--- config.mk ---
export PLATFORM = asap7
export DESIGN_NAME = dmem_store_buffer
export DESIGN_NICKNAME = d
export VERILOG_FILES = /design/src/rtl/mem_pkg.sv /design/src/rtl/store_align.sv /design/src/rtl/dmem_store_buffer.sv
export SDC_FILE = /design/constraint.sdc
export NUM_CORES = 1
export LEC_CHECK = 0
export ABC_AREA = 1
export BUFFER_PORTS_ARGS = -buffer_cell BUFx2_ASAP7_75t_R
export CORE_MARGIN = 1
export CORE_UTILIZATION = 68
export CORNER = BC
export CTS_BUF_LIST = BUFx2_ASAP7_75t_R BUFx4_ASAP7_75t_R BUFx8_ASAP7_75t_R
export DETAILED_ROUTE_END_ITERATION = 10
export PLACE_DENSITY = 0.9
export SETUP_SLACK_MARGIN = 30.0
export SKIP_LAST_GASP = 1
export SYNTH_ARGS = -nofsm -noshare
export SYNTH_HDL_FRONTEND = slang
export SYNTH_SLANG_ARGS = --single-unit
--- constraint.sdc ---
# times in ps, capacitances in fF
create_clock -name clk -period 577 [get_ports clk]
set_input_delay 173.1 -clock clk [delete_from_list [all_inputs] [get_ports clk]]
set_output_delay 173.1 -clock clk [all_outputs]
set_load 0.5 [all_outputs]
--- src/rtl/mem_pkg.sv ---
// Shared definitions for the data-memory store path: size encoding,
// byte-enable constants and the aligned lane payload.
package mem_pkg;

   localparam int SZ_WORD_BIT = 1;
   localparam int SZ_HALF_BIT = 2;

   localparam logic [0:3] BE_ALL  = 4'b1111;
   localparam logic [0:3] BE_NONE = 4'b0000;

   // Lane-aligned payload; the word address is carried alongside it in each entry
   typedef struct packed {
      logic [0:31] wdata;
      logic [0:3]  be;
   } lane_t;

endpackage

--- src/rtl/store_align.sv ---
// Combinational big-endian store alignment: places byte/half/word data
// into 32-bit lanes, generates byte enables and flags misaligned stores.
module store_align
   import mem_pkg::*;
(
   input  logic [0:1]  off,
   input  logic [0:31] data,
   input  logic [0:2]  size,
   output logic [0:31] wdata,
   output logic [0:3]  be,
   output logic        misalign
);

   lane_t lane;

   // Lanes that are not enabled stay zero so memory sees clean data
   always_comb begin
      lane     = '0;
      misalign = 1'b0;
      if (size[SZ_WORD_BIT]) begin
         if (off != 2'd0) begin
            misalign = 1'b1;
         end else begin
            lane.wdata = data;
            lane.be    = BE_ALL;
         end
      end else if (size[SZ_HALF_BIT]) begin
         if (off[1]) begin
            misalign = 1'b1;
         end else if (off[0]) begin
            lane.wdata[16:31] = data[16:31];
            lane.be           = 4'b0011;
         end else begin
            lane.wdata[0:15] = data[16:31];
            lane.be          = 4'b1100;
         end
      end else begin
         for (int k = 0; k < 4; k++) begin
            if (off == 2'(k)) begin
               lane.wdata[8*k +: 8] = data[24:31];
               lane.be[k]           = 1'b1;
            end
         end
      end
   end

   assign wdata = lane.wdata;
   assign be    = lane.be;

endmodule

--- src/rtl/dmem_store_buffer.sv ---
// Memory-stage store buffer: aligns stores, queues them in a FIFO and drains
// them to data memory over req/ack, flagging loads that hit pending stores.
module dmem_store_buffer
   import mem_pkg::*;
#(
   parameter int DEPTH = 4,
   parameter int AW    = 32
) (
   input  logic          clk,
   input  logic          rst_n,
   input  logic          st_valid,
   input  logic [0:AW-1] st_addr,
   input  logic [0:31]   st_data,
   input  logic [0:2]    st_size,
   output logic          st_ready,
   output logic          misalign,
   output logic          dmem_req,
   output logic [0:AW-1] dmem_addr,
   output logic [0:31]   dmem_wdata,
   output logic [0:3]    dmem_be,
   input  logic          dmem_ack,
   input  logic [0:AW-1] ld_addr,
   input  logic          ld_valid,
   output logic          ld_hazard,
   output logic          empty
);

   localparam int PW = $clog2(DEPTH);
   localparam logic [PW:0] CNT_FULL = (PW+1)'(DEPTH);
   localparam logic [PW:0] CNT_ONE  = (PW+1)'(1);
   localparam logic [PW-1:0] PTR_ONE = PW'(1);

   typedef enum logic {IDLE, REQ} state_t;

   typedef struct packed {
      logic [0:AW-1] addr;
      lane_t         lane;
   } entry_t;

   entry_t        mem_q [DEPTH];
   entry_t        mem_d [DEPTH];
   logic [PW-1:0] head_q, head_d, tail_q, tail_d, next_head;
   logic [PW:0]   count_q, count_d;
   state_t        state_q, state_d;
   logic          req_q, req_d, misalign_q, misalign_d;
   logic [0:AW-1] addr_q, addr_d;
   logic [0:31]   wdata_q, wdata_d;
   logic [0:3]    be_q, be_d;

   logic [0:31]   al_wdata;
   logic [0:3]    al_be;
   logic          al_misalign;
   entry_t        new_entry;
   logic          push, pop;

   store_align u_align (
      .off      (st_addr[AW-2:AW-1]),
      .data     (st_data),
      .size     (st_size),
      .wdata    (al_wdata),
      .be       (al_be),
      .misalign (al_misalign)
   );

   assign new_entry.addr       = {st_addr[0:AW-3], 2'b00};
   assign new_entry.lane.wdata = al_wdata;
   assign new_entry.lane.be    = al_be;

   assign st_ready = (count_q != CNT_FULL);
   assign push     = st_valid && st_ready && !al_misalign;
   assign pop      = (state_q == REQ) && dmem_ack;

   // The in-flight entry stays at the head until acked, so the hazard check sees it
   always_comb begin
      mem_d      = mem_q;
      head_d     = head_q;
      tail_d     = tail_q;
      count_d    = count_q;
      state_d    = state_q;
      req_d      = req_q;
      addr_d     = addr_q;
      wdata_d    = wdata_q;
      be_d       = be_q;
      misalign_d = st_valid && al_misalign;
      next_head  = head_q + PTR_ONE;

      if (push) begin
         mem_d[tail_q] = new_entry;
         tail_d        = tail_q + PTR_ONE;
      end
      if (pop) begin
         head_d = next_head;
      end
      case ({push, pop})
         2'b10:   count_d = count_q + CNT_ONE;
         2'b01:   count_d = count_q - CNT_ONE;
         default: count_d = count_q;
      endcase

      case (state_q)
         IDLE: begin
            if (count_q != '0) begin
               addr_d  = mem_q[head_q].addr;
               wdata_d = mem_q[head_q].lane.wdata;
               be_d    = mem_q[head_q].lane.be;
               req_d   = 1'b1;
               state_d = REQ;
            end
         end
         REQ: begin
            if (dmem_ack) begin
               // With a single entry left, a same-cycle push lands at next_head
               if (count_q > CNT_ONE) begin
                  addr_d  = mem_q[next_head].addr;
                  wdata_d = mem_q[next_head].lane.wdata;
                  be_d    = mem_q[next_head].lane.be;
               end else if (push) begin
                  addr_d  = new_entry.addr;
                  wdata_d = new_entry.lane.wdata;
                  be_d    = new_entry.lane.be;
               end else begin
                  req_d   = 1'b0;
                  state_d = IDLE;
               end
            end
         end
         default: state_d = IDLE;
      endcase
   end

   always_ff @(posedge clk or negedge rst_n) begin
      if (!rst_n) begin
         mem_q      <= '{default: '0};
         head_q     <= '0;
         tail_q     <= '0;
         count_q    <= '0;
         state_q    <= IDLE;
         req_q      <= 1'b0;
         addr_q     <= '0;
         wdata_q    <= '0;
         be_q       <= '0;
         misalign_q <= 1'b0;
      end else begin
         mem_q      <= mem_d;
         head_q     <= head_d;
         tail_q     <= tail_d;
         count_q    <= count_d;
         state_q    <= state_d;
         req_q      <= req_d;
         addr_q     <= addr_d;
         wdata_q    <= wdata_d;
         be_q       <= be_d;
         misalign_q <= misalign_d;
      end
   end

   // Loads are treated as full-word, so a word-address match is enough
   logic [0:AW-1] ld_word;
   logic [PW-1:0] rel;
   logic          hazard_c;

   always_comb begin
      ld_word  = {ld_addr[0:AW-3], 2'b00};
      rel      = '0;
      hazard_c = 1'b0;
      for (int k = 0; k < DEPTH; k++) begin
         rel = PW'(k) - head_q;
         if (ld_valid && ({1'b0, rel} < count_q) &&
             (mem_q[k].addr == ld_word) && (mem_q[k].lane.be != BE_NONE)) begin
            hazard_c = 1'b1;
         end
      end
   end

   assign ld_hazard  = hazard_c;
   assign dmem_req   = req_q;
   assign dmem_addr  = addr_q;
   assign dmem_wdata = wdata_q;
   assign dmem_be    = be_q;
   assign misalign   = misalign_q;
   assign empty      = (count_q == '0) && !req_q;

endmodule

# == After elaboration in Yosys (flattened, before gate mapping) ==
# Index checks and enable logic that the tools add are counted.
# classes
n_eq_ne,15
n_reduce_logical,31
bitwise_logic,4
order_cmp,9
n_mux,58
n_addsub,8
# op_table
op,count
2-to-1 mux 68 bit,5
binary-select mux 68 bit (select 2 bit),2
bitwise mux 272 bit,1
2-to-1 mux 32 bit,8
2-to-1 mux 36 bit,4
demux 68 bit (select 2 bit),1
equality test 32 bit,4
case mux 32 bit (2 select lines),2
2-to-1 mux 16 bit,2
2-to-1 mux 8 bit,4
2-to-1 mux 1 bit,20
2-to-1 mux 4 bit,5
logical AND 1 bit,18
nonzero test 4 bit,4
less-than comparator 2 x 3 -> 1 bit,4
"greater-or-equal comparator 3 bit, second input constant",3
inverter 2 -> 3 bit,3
"inequality test 2 bit, second input constant",4
case mux 4 bit (2 select lines),1
"equality test 2 bit, second input constant",3
case mux 3 bit (2 select lines),1
"adder 2 x 1 -> 2 bit, second input constant",2
"equality test 2 x 1 -> 1 bit, second input constant",2
case mux 1 bit (2 select lines),2
other kinds (16),20
# totals
reg_bits,350
input_bits,104
word_cells,146

# == Longest topological paths before layout ==
# Gate-level depths: netlist of the first run.
# logic_depth
depth_word,9
depth_mapped,12

# == Modules after synthesis ==
# A second synthesis of the first run with hierarchy kept.
# unflattened
cells_unflattened,2598
hier_area_um2,342.018
# by_module_without_submodules
mod,area_each_um2,cells_per_inst,n_inst,seq_area_each_um2
dmem_store_buffer,328.983,2486,1,128.887
store_align,13.035,112,1,0.000

# == Least setup slack after synthesis of the first run ==
# Ideal clock, no wire load.
# synth_timing
path_type,in2out
startpoint,input port ld_addr[25] in the netlist's numbering
endpoint,output port ld_hazard
path_slack_ps,122.6
stages,9
t_arrival_ps,281.3
required_time_ps,403.9
cell_sequence,BUFx2 XNOR2x2 NOR2x1 NAND2x1 NOR2x1 NAND2x1 NOR3x1 NOR2x1 AOI21x1
# synth_between
elab_chain_cells,7
word_cells_on_any_way,16
cone_classes,4 x eq/ne; 4 x mux; 8 x reduce/logical
# synth_rtl
element,line_no,rtl
"start, declared",dmem_store_buffer.sv:22,"input logic [0:AW-1] ld_addr,"
equality test 32 bit,dmem_store_buffer.sv:169,(mem_q[k].addr == ld_word) && (mem_q[k].lane.be != BE_NONE)) begin
logical AND 1 bit,dmem_store_buffer.sv:168,"if (ld_valid && ({1'b0, rel} < count_q) &&"
logical AND 1 bit,dmem_store_buffer.sv:169,
2-to-1 mux 1 bit (3 in a row),dmem_store_buffer.sv:168,
2-to-1 mux 1 bit *,dmem_store_buffer.sv:168,
"end, declared",dmem_store_buffer.sv:24,"output logic ld_hazard,"
# Mark *: on every way between the ends. The rest lies on a longest branch, timed or not.

# == Worst setup path after layout of the first run ==
# layout_timing
startpoint,input port ld_addr[3] in the netlist's numbering
endpoint,output port ld_hazard
# Same word-level chain as after synthesis.

==> impl_metrics.yaml, run 1 <==
outcome:
  run_status: "finished clean"
synth:
  synth_top_area_share_pct: 38.54
  yosysWarningCount: 1
  yosys.area.top_type: "DFFASRHQNx1"
  yosysMostFrequentCell: "AO21x1"
  synthArstFlopShare_pct: 100.0
  postSynthCellCount: 2472
  syn_area_um2: 334.4
  netlist_top_cells_count: "AO21x1 (527), NOR2x1 (347), DFFASRHQNx1 (340)"
  yosysSeqAreaShare_pct: 38.54
  synthFlopType: "DFFASRHQNx1"
  synth.area.top_cells: "DFFASRHQNx1 (39%), AO21x1 (14%), NOR2x1 (9.1%)"
  ys_ff_latch: 340
  syn_avg_cell_area_um2: 0.1353
  synth_cell_type_count: 39
route:
  drc: 0
  viasPerCell: 8.155
  ant_nets: 0
  drtIter0Drc: 733
  wire_per_inst_um: 2.676
  wirelength_mm: 8.228
  first_pass_iters: 4
  vias: 25078
setup_path:
  r2r-start: "head_q[1]$_DFFE_PN0P_"
  cp_slowest_cell: "XNOR2x2"
  crit_start: "ld_addr[3]"
  crit_top_cell: "NOR2x1"
  critPathMaxStageDelay_ps: 26
  cp_cell_sequence: "BUFx2 > XNOR2x2 > NOR2x1 > NAND2x1 > NOR2x1 > NAND2x1 > NOR3x1 > NOR2x1 > AOI21x1 > BUFx2"
  arrival_ps: 315
  worstPathRequired_ps: 404
  crit_buf_inv: 2
  endpoint_kind: "output port"
  path_max_fanout: 4
  critPathKind: "input pin to output port"
  path_delay_family: "simple AND/OR/NAND/NOR gates"
  crit_path_start_kind: "input pin"
  ff2ff_setup_slack_ps: 185
timing:
  setup_tns_ps: 0
  slew_headroom_pct: 12.40
  min_period_over_period_pct: 84.60
  drv_slew: 0
  rsz0062_at_grt: "false"
  fin_crit_ps: 488.1
  setup_viol: 0
  fin_skew_ps: 4.711
  fmaxAchievable_ghz: 2.049
  worstMarginPinSlew_ps: 280.3
  final_hold_viol_count: 0
clocking:
  clkTransAtPathRegs_ps: 12
  cts_made_buffers: 41
  clk_latency_ps: 67
  h-tree-depth: 2
  hold_buffers: 0
  cts.sinks: 340
  clockBufferDepth: 3
  post-cts-setup-buffers: 0
  cts_tree: "built"
  cts_resized: 0
  cts_root_buffer: "BUFx8"
layout:
  drive_gt1_share_pct: 20.97
  register_area_um2: 128.9
  area_delta_synth_final_pct: 10.04
  multi_input_area_um2: 184.4
  final.fill_count: 2280
  stdcell_area_um2: 368.0
  finalNetCount: 2984
  diodes: 0
die:
  die_h_um: 24.18
  core_region_area_um2: 484.2
  design.portCount: 177
  die_area_um2: 584.5
  start_util_pct: 69.07
  rows: 81
  die_width_um: 24.18
placement:
  gp_congestion: 0.6140
  dpl_cell_area_um2: 357.0
  io_buffers: 171
  place_hpwl_mm: 5.579
power:
  power_density_nw_per_um2: 18150
  leakagePower_uw: 0.1822
  vdd_drop_max_uv: 7738
grt:
  gr-total-overflow: 0
  grt_pass1_vias: 22455
  grt_pass1_wl_mm: 12.52
  track_usage_pct: 16.90
  grt_max_degree: 115
min_path:
  holdCritStartpoint: "dmem_addr[19]$_DFFE_PN0P_"
  hp-class: "flip-flop to flip-flop"
flow_run:
  drv_cap: 0
-- layer usage --
| metal | global-route usage [%] | vias to the layer above | wire (µm) |
|---|---|---|---|
| M7 | 0 | - | 0 |
| M6 | 0 | 0 | 5 |
| M5 | 3.765 | 12 | 297 |
| M4 | 6.772 | 272 | 1647 |
| M3 | 34.19 | 2614 | 3995 |
| M2 | 38.67 | 13438 | 2282 |
| M1 | - | 8742 | - |
-- flip-flops by register name, summed over array words and instances (netlist names) --
register	cells
dmem_req	1
head_q	2
dmem_be	4
state_q	1
misalign	1
dmem_wdata	32
count_q	3
tail_q	2
mem_q	264
dmem_addr	30
-- final timing paths --
check	endpoint	depth (start not counted)
max in group asynchronous	mem_q[195]$_DFFE_PN0P_	2
setup / recovery	ld_hazard	10
setup reg to reg	dmem_wdata[17]$_DFFE_PN0P_	8
hold reg to reg	dmem_addr[19]$_DFFE_PN0P_	3
min in group asynchronous	mem_q[180]$_DFFE_PN0P_	1
hold / removal	dmem_addr[19]$_DFFE_PN0P_	3
-- final cells by class --
cell class | count | share of cell area, %
multi-input combinational | 1795 | 50.11
timing repair buffer | 216 | 4.778
clock buffer | 65 | 2.813
tie | 342 | 4.065
tap | 162 | 1.284
sequential | 340 | 35.02
inverter | 144 | 1.739
clock inverter | 11 | 0.1862
-- logic make-up (layout without fill, tap and decap cells) --
kind of cell / Yosys count / count (layout) / synth area share [%]
xor+xnor: 114 / 114 / 5.467
compound gates: 964 / 964 / 30.13
simple gates: 717 / 717 / 19.46
other cells: 2 / 342 / 0.02616
buf+inv: 335 / 436 / 6.383
flops: 340 / 340 / 38.54
-- worst reg2reg max path, stage by stage, from the launching register on --
cell         delay [ps]
DFFASRHQNx1          51
INVx3                53
BUFx3                82
NOR2x1              113
NAND2x1              34
AND2x2               21
OAI21x1              10
NAND3x1              14
OAI21x1               8
-- where the power goes --
| part | switching [µW] | internal, µW |
|---|---|---|
| clock network | 333 | 456 |
| logic | 2120 | 1850 |
| registers | 472 | 1440 |
| total | 2930 | 3750 |
-- cells in the final DEF, fill, tap and decap left out, types with 10 or more instances in the layout --
master,instances
BUFx3,31
AO22x1,16
AO21x1,527
AND2x2,99
TIEHIx1,340
AOI21x1,72
XOR2x2,54
OA21x2,57
NOR2x1,344
NAND2x1,197
DFFASRHQNx1,340
AOI22x1,38
NAND3x1,21
OA221x2,10
OAI22x1,12
OAI21x1,193
INVx1,139
AOI211x1,17
BUFx8,55
BUFx6f,14
XNOR2x2,60
OA22x2,18
AND3x1,32
BUFx2,180
INVx2,11
-- through the flow --
| step | cells | util, % | power (µW) | hold slack [ps] | worst slack [ps] |
|---|---|---|---|---|---|
| 2_1_floorplan | 2812 | - | 5270 | 43.62 | 122.6 |
| 3_3_place_gp | 2999 | 73.72 | 5753 | 44.32 | 93.74 |
| 3_5_place_dp | 2999 | 73.72 | 5831 | 44.57 | 92.11 |
| 4_1_cts | 3075 | 76.00 | 6615 | 44.78 | 91.65 |
| 5_1_grt | 3075 | 76.00 | 6857 | 46.26 | 84.34 |
| 6_report | 3075 | 76.00 | 6681 | 44.71 | 88.88 |
(Power assumes the default switching activity.)
==> run 2: changes to the inputs <==
--- a/config.mk
+++ b/config.mk
@@ -8,11 +8,11 @@
 export ABC_AREA = 1
 export BUFFER_PORTS_ARGS = -buffer_cell BUFx2_ASAP7_75t_R
 export CORE_MARGIN = 1
-export CORE_UTILIZATION = 68
+export CORE_UTILIZATION = 57
 export CORNER = BC
 export CTS_BUF_LIST = BUFx2_ASAP7_75t_R BUFx4_ASAP7_75t_R BUFx8_ASAP7_75t_R
 export DETAILED_ROUTE_END_ITERATION = 10
-export PLACE_DENSITY = 0.9
+export PLACE_DENSITY = 0.81
 export SETUP_SLACK_MARGIN = 30.0
 export SKIP_LAST_GASP = 1
 export SYNTH_ARGS = -nofsm -noshare
==> constraint.sdc (replaced) <==
# times in ps, capacitances in fF
create_clock -name clk -period 430 [get_ports clk]
set_input_delay 129 -clock clk [delete_from_list [all_inputs] [get_ports clk]]
set_output_delay 129 -clock clk [all_outputs]
set_load 0.5 [all_outputs]
==> impl_metrics.yaml, run 2 (synthesis results as in run 1) <==
grt:
  gr-usage-m4_pct: 4.167
  grt_pass1_wl_mm: 12.72
  grtUsagem2_pct: 34.34
  grtUsagem3_pct: 29.37
  gr-total-overflow: 0
  grt_pass1_vias: 22638
  track_usage_pct: 14.50
  grt_max_degree: 116
  busiest_layer: "M2"
timing:
  fmaxAchievable_ghz: 2.526
  drv_slew: 0
  rsz0062_at_grt: "false"
  min_period_over_period_pct: 92.05
  setup_tns_ps: 0
  slew_headroom_pct: 20.24
  fin_skew_ps: 6.020
  fin_crit_ps: 395.8
  final_hold_viol_count: 0
  setup_viol: 0
  whs_ps: 44.41
  worstMarginPinSlew_ps: 255.2
route:
  wl_m3_mm: 4.080
  viasPerCell: 8.009
  vias: 24893
  m4_length_mm: 1.421
  drc: 0
  drt-m2-wl_mm: 2.630
  ant_nets: 0
  wirelength_mm: 8.413
  drtIter0Drc: 526
  first_pass_iters: 4
  wire_per_inst_um: 2.707
clocking:
  clockBufferDepth: 3
  clkTransAtPathRegs_ps: 11
  hold_buffers: 0
  cts_root_buffer: "BUFx8"
  cts_made_buffers: 41
  cts.sinks: 340
  cts_tree: "built"
  clk_latency_ps: 67
  h-tree-depth: 2
setup_path:
  endpoint_kind: "output port"
  path_max_fanout: 4
  arrival_ps: 267
  cp_slowest_cell: "XNOR2x2"
  crit_path_start_kind: "input pin"
  critPathKind: "input pin to output port"
  cp_cell_sequence: "BUFx2 > XNOR2x2 > NOR2x1 > NAND2x1 > NOR2x1 > NAND2x1 > NOR3x1 > NOR2x1 > AOI21x1 > BUFx2"
  critPathMaxStageDelay_ps: 25
  worstPathRequired_ps: 301
  crit_top_cell: "NOR2x1"
layout:
  drive_gt1_share_pct: 21.43
  largest_register_ffs: 264
  area_delta_synth_final_pct: 10.82
  diodes: 0
  finalNetCount: 3006
  final.fill_count: 2969
  top_register: "mem_q"
  final_cell_mix: "AO21x1 (527), NOR2x1 (344), DFFASRHQNx1 (340), TIEHIx1 (340), NAND2x1 (197)"
  final_common_cell: "AO21x1"
die:
  die_h_um: 26.22
  die_area_um2: 687.5
  start_util_pct: 57.53
  rows: 89
  die_width_um: 26.22
  design.portCount: 177
  core_region_area_um2: 581.3
placement:
  gp_congestion: 0.6220
  io_buffers: 171
  place_hpwl_mm: 5.713
power:
  power_density_nw_per_um2: 24160
  leakagePower_uw: 0.1845
  p_total_uw: 8954
  vdd_drop_max_uv: 18490
min_path:
  hp-class: "flip-flop to flip-flop"
flow_run:
  drv_cap: 0
outcome:
  run_status: "finished clean"
[run 2: cell types whose count changed in the layout (fill, tap and decap cells not counted)]
cell / change
AND2x2: -1
AND2x4: +1
BUFx2: -2
BUFx3: +14
BUFx4: +1
BUFx6f: +11
BUFx8: -3
INVx2: -5
INVx6: +1
[run 2: area by class of cell]
class	instances	area, µm²	area share (%)
clock buffer	64	9.973	2.691
tap	178	5.190	1.401
inverter	144	6.401	1.727
sequential	340	128.9	34.78
timing repair buffer	238	20.22	5.457
clock inverter	7	0.5103	0.1377
tie	342	14.96	4.036
multi-input combinational	1795	184.5	49.77
[run 2: worst max-delay path, delay by kind of cell]
| family | cells | cell delay (ps) |
|---|---|---|
| buffers and inverters | 2 | 31 |
| and+or+nand+nor | 6 | 69 |
| xor gates and xnor gates | 1 | 25 |
| AOI/OAI and AO/OA | 1 | 10 |
[run 2: layer usage]
| metal | up-vias | share of wire [%] |
|---|---|---|
| M1 | 8781 | - |
| M2 | 13656 | 31 |
| M3 | 2193 | 48 |
| M4 | 261 | 17 |
| M5 | 2 | 3.3 |
| M6 | 0 | 0 |
| M7 | - | 0 |
[run 2: repair_timing]
item                       in CTS  in global routing
setup endpoints to repair       1                  1
resized for setup               2                  4
pin swaps                       0                  7
setup buffers                   6                  0
cloned                          0                  0
[run 2: path summary, 6_finish.rpt]
kind,slack [ps],cells after the start,endpoint,start
worst min-delay path,44,3,dmem_wdata[27]$_DFFE_PN0P_,dmem_wdata[27]$_DFFE_PN0P_
worst max-delay path,34,10,ld_hazard,ld_addr[9]
min in group asynchronous,68,1,mem_q[248]$_DFFE_PN0P_,rst_n
worst min register to register,44,3,dmem_wdata[27]$_DFFE_PN0P_,dmem_wdata[27]$_DFFE_PN0P_
worst max register to register,84,11,dmem_addr[22]$_DFFE_PN0P_,head_q[1]$_DFFE_PN0P_
max in group asynchronous,246,2,mem_q[160]$_DFFE_PN0P_,rst_n
[run 2: stage by stage]
step                      setup slack, ps  std cells  util (%)  cell area (µm²)
after detailed placement            35.76       3031     61.83            359.4
after CTS                           35.46       3108     63.74            370.6
after global routing                30.12       3108     63.75            370.6
after floorplan                     63.82       2812         -            349.3
final                               34.17       3108     63.75            370.6
after global placement              35.80       3031     61.83            359.4
[run 2: where the power goes]
group | switching, µW | total, µW | internal, µW
Clock | 439 | 1030 | 586
Sequential | 612 | 2550 | 1940
Combinational | 2860 | 5380 | 2520
Total | 3920 | 8950 | 5040
==> run 3: changes to the inputs <==
==> constraint.sdc (replaced) <==
# times in ps, capacitances in fF
create_clock -name clk -period 430 [get_ports clk]
set_input_delay 129 -clock clk [delete_from_list [all_inputs] [get_ports clk]]
set_output_delay 129 -clock clk [all_outputs]
set_load 5 [all_outputs]
==> impl_metrics.yaml, run 3 (synthesis results as in run 1) <==
clocking:
  cts_root_buffer: "BUFx8"
  clk_latency_ps: 66
  cts.sinks: 340
  cts_made_buffers: 41
  h-tree-depth: 2
  cts_tree: "built"
  clockBufferDepth: 3
  clkTransAtPathRegs_ps: 12
  hold_buffers: 0
setup_path:
  crit_top_cell: "NOR2x1"
  arrival_ps: 268
  cp_cell_sequence: "BUFx2 > XNOR2x2 > NOR2x1 > NAND2x1 > NOR2x1 > NAND2x1 > NOR3x1 > NOR2x1 > AOI21x1 > BUFx3"
  endpoint_kind: "output port"
  ff2ff_setup_slack_ps: 92
  crit_path_start_kind: "input pin"
  r2r-start: "head_q[0]$_DFFE_PN0P_"
  worst-path-stages: 10
  worstPathRequired_ps: 301
  critPathMaxStageDelay_ps: 25
  critPathKind: "input pin to output port"
  crit_start: "ld_addr[19]"
  reg2regPathDepth: 9
  rr_endpoint: "dmem_addr[24]$_DFFE_PN0P_"
  cp_slowest_cell: "XNOR2x2"
  endpoint: "ld_hazard"
  path_delay_family: "simple AND/OR/NAND/NOR gates"
  path_max_fanout: 4
  crit_buf_inv: 2
grt:
  grt_max_degree: 116
  grt_pass1_wl_mm: 12.55
  track_usage_pct: 14.36
  grt_pass1_vias: 22199
  gr-total-overflow: 0
timing:
  fin_skew_ps: 5.138
  setup_viol: 0
  min_period_over_period_pct: 92.42
  final_hold_viol_count: 0
  fin_crit_ps: 397.4
  fmaxAchievable_ghz: 2.516
  slew_headroom_pct: 22.95
  rsz0062_at_grt: "false"
  whs_ps: 44.42
  drv_slew: 0
  worstMarginPinSlew_ps: 246.6
  timing.final.ws_setup_ps: 32.61
  setup_tns_ps: 0
layout:
  drive_gt1_share_pct: 21.25
  final_cell_mix: "AO21x1 (527), NOR2x1 (344), DFFASRHQNx1 (340), TIEHIx1 (340), NAND2x1 (197)"
  register_area_um2: 128.9
  multi_input_area_um2: 184.5
  area_delta_synth_final_pct: 10.99
  finalNetCount: 2998
  final.fill_count: 2988
  largest_register_ffs: 264
  top_register: "mem_q"
  diodes: 0
  final_core_util_pct: 63.85
  final_common_cell: "AO21x1"
min_path:
  hp-class: "flip-flop to flip-flop"
placement:
  place_hpwl_mm: 5.630
  io_buffers: 171
  gp_congestion: 0.6120
  post-place-ws_ps: 27.66
power:
  vdd_drop_max_uv: 14620
  leakagePower_uw: 0.1854
  power_density_nw_per_um2: 24790
route:
  wire_per_inst_um: 2.706
  viasPerCell: 8.021
  ant_nets: 0
  drt-m2-wl_mm: 2.623
  first_pass_iters: 4
  wirelength_mm: 8.391
  drtIter0Drc: 497
  drc: 0
  vias: 24874
  m4_length_mm: 1.425
  wl_m3_mm: 4.026
die:
  die_width_um: 26.22
  rows: 89
  die_h_um: 26.22
  start_util_pct: 57.53
  die_area_um2: 687.5
  core_region_area_um2: 581.3
  design.portCount: 177
outcome:
  run_status: "finished clean"
flow_run:
  drv_cap: 0
run 3: cell types whose count changed in the layout (fill, tap and decap cells not counted), moves of 2 or more:
cell / delta
INVx3: -3
BUFx24: +2
BUFx2: -10
BUFx8: +4
run 3: area by class of cell:
type	count	share of cell area [%]
tie	342	4.030
timing repair buffer	230	5.476
clock inverter	4	0.07071
inverter	144	1.724
multi-input combinational	1795	49.70
sequential	340	34.73
tap	178	1.398
clock buffer	68	2.875
run 3: what timing repair did:
item,in CTS,in global routing
endpoints found under the hold margin,0,0
setup buffers,3,0
resized for setup,3,14
setup endpoints to repair,1,1
pin swaps,1,18
run 3: per-layer routing:
| layer | part of all wire [%] | up-vias | GRT usage [%] |
|---|---|---|---|
| M3 | 48 | 2243 | 28.34 |
| M5 | 3.8 | 0 | 3.614 |
| M6 | 0 | 0 | 0 |
| M1 | - | 8766 | - |
| M7 | 0 | - | 0 |
| M2 | 31 | 13588 | 34.45 |
| M4 | 17 | 277 | 4.184 |
run 3: worst min-delay path, delay by kind of cell (launching register included):
kind	cells	cell delay [ps]
buffers and inverters	1	8
flip-flops	1	38
AO/OA/AOI/OAI	2	11
run 3: how the worst min path moves through the flow:
stage,startpoint,depth (start not counted),to
global route,dmem_addr[21]$_DFFE_PN0P_,3,dmem_addr[21]$_DFFE_PN0P_
finish,dmem_addr[1]$_DFFE_PN0P_,3,dmem_addr[1]$_DFFE_PN0P_
CTS,dmem_wdata[27]$_DFFE_PN0P_,3,dmem_wdata[27]$_DFFE_PN0P_
floorplan,mem_q[171]$_DFFE_PN0P_,2,mem_q[171]$_DFFE_PN0P_
global placement,dmem_addr[26]$_DFFE_PN0P_,3,dmem_addr[26]$_DFFE_PN0P_
detailed placement,dmem_wdata[27]$_DFFE_PN0P_,3,dmem_wdata[27]$_DFFE_PN0P_
run 3: power breakdown:
group,total [µW],internal (µW),switching (µW)
Clock,1060,623,440
Sequential,2560,1940,622
Combinational,5580,2530,3050
run 3: stage by stage:
stage | area (µm²) | std cells | power (µW)
2_1_floorplan | 349.3 | 2812 | 7278
3_3_place_gp | 359.7 | 3026 | 7981
3_5_place_dp | 359.7 | 3026 | 8067
4_1_cts | 371.0 | 3101 | 9136
5_1_grt | 371.2 | 3101 | 9454
6_report | 371.2 | 3101 | 9201
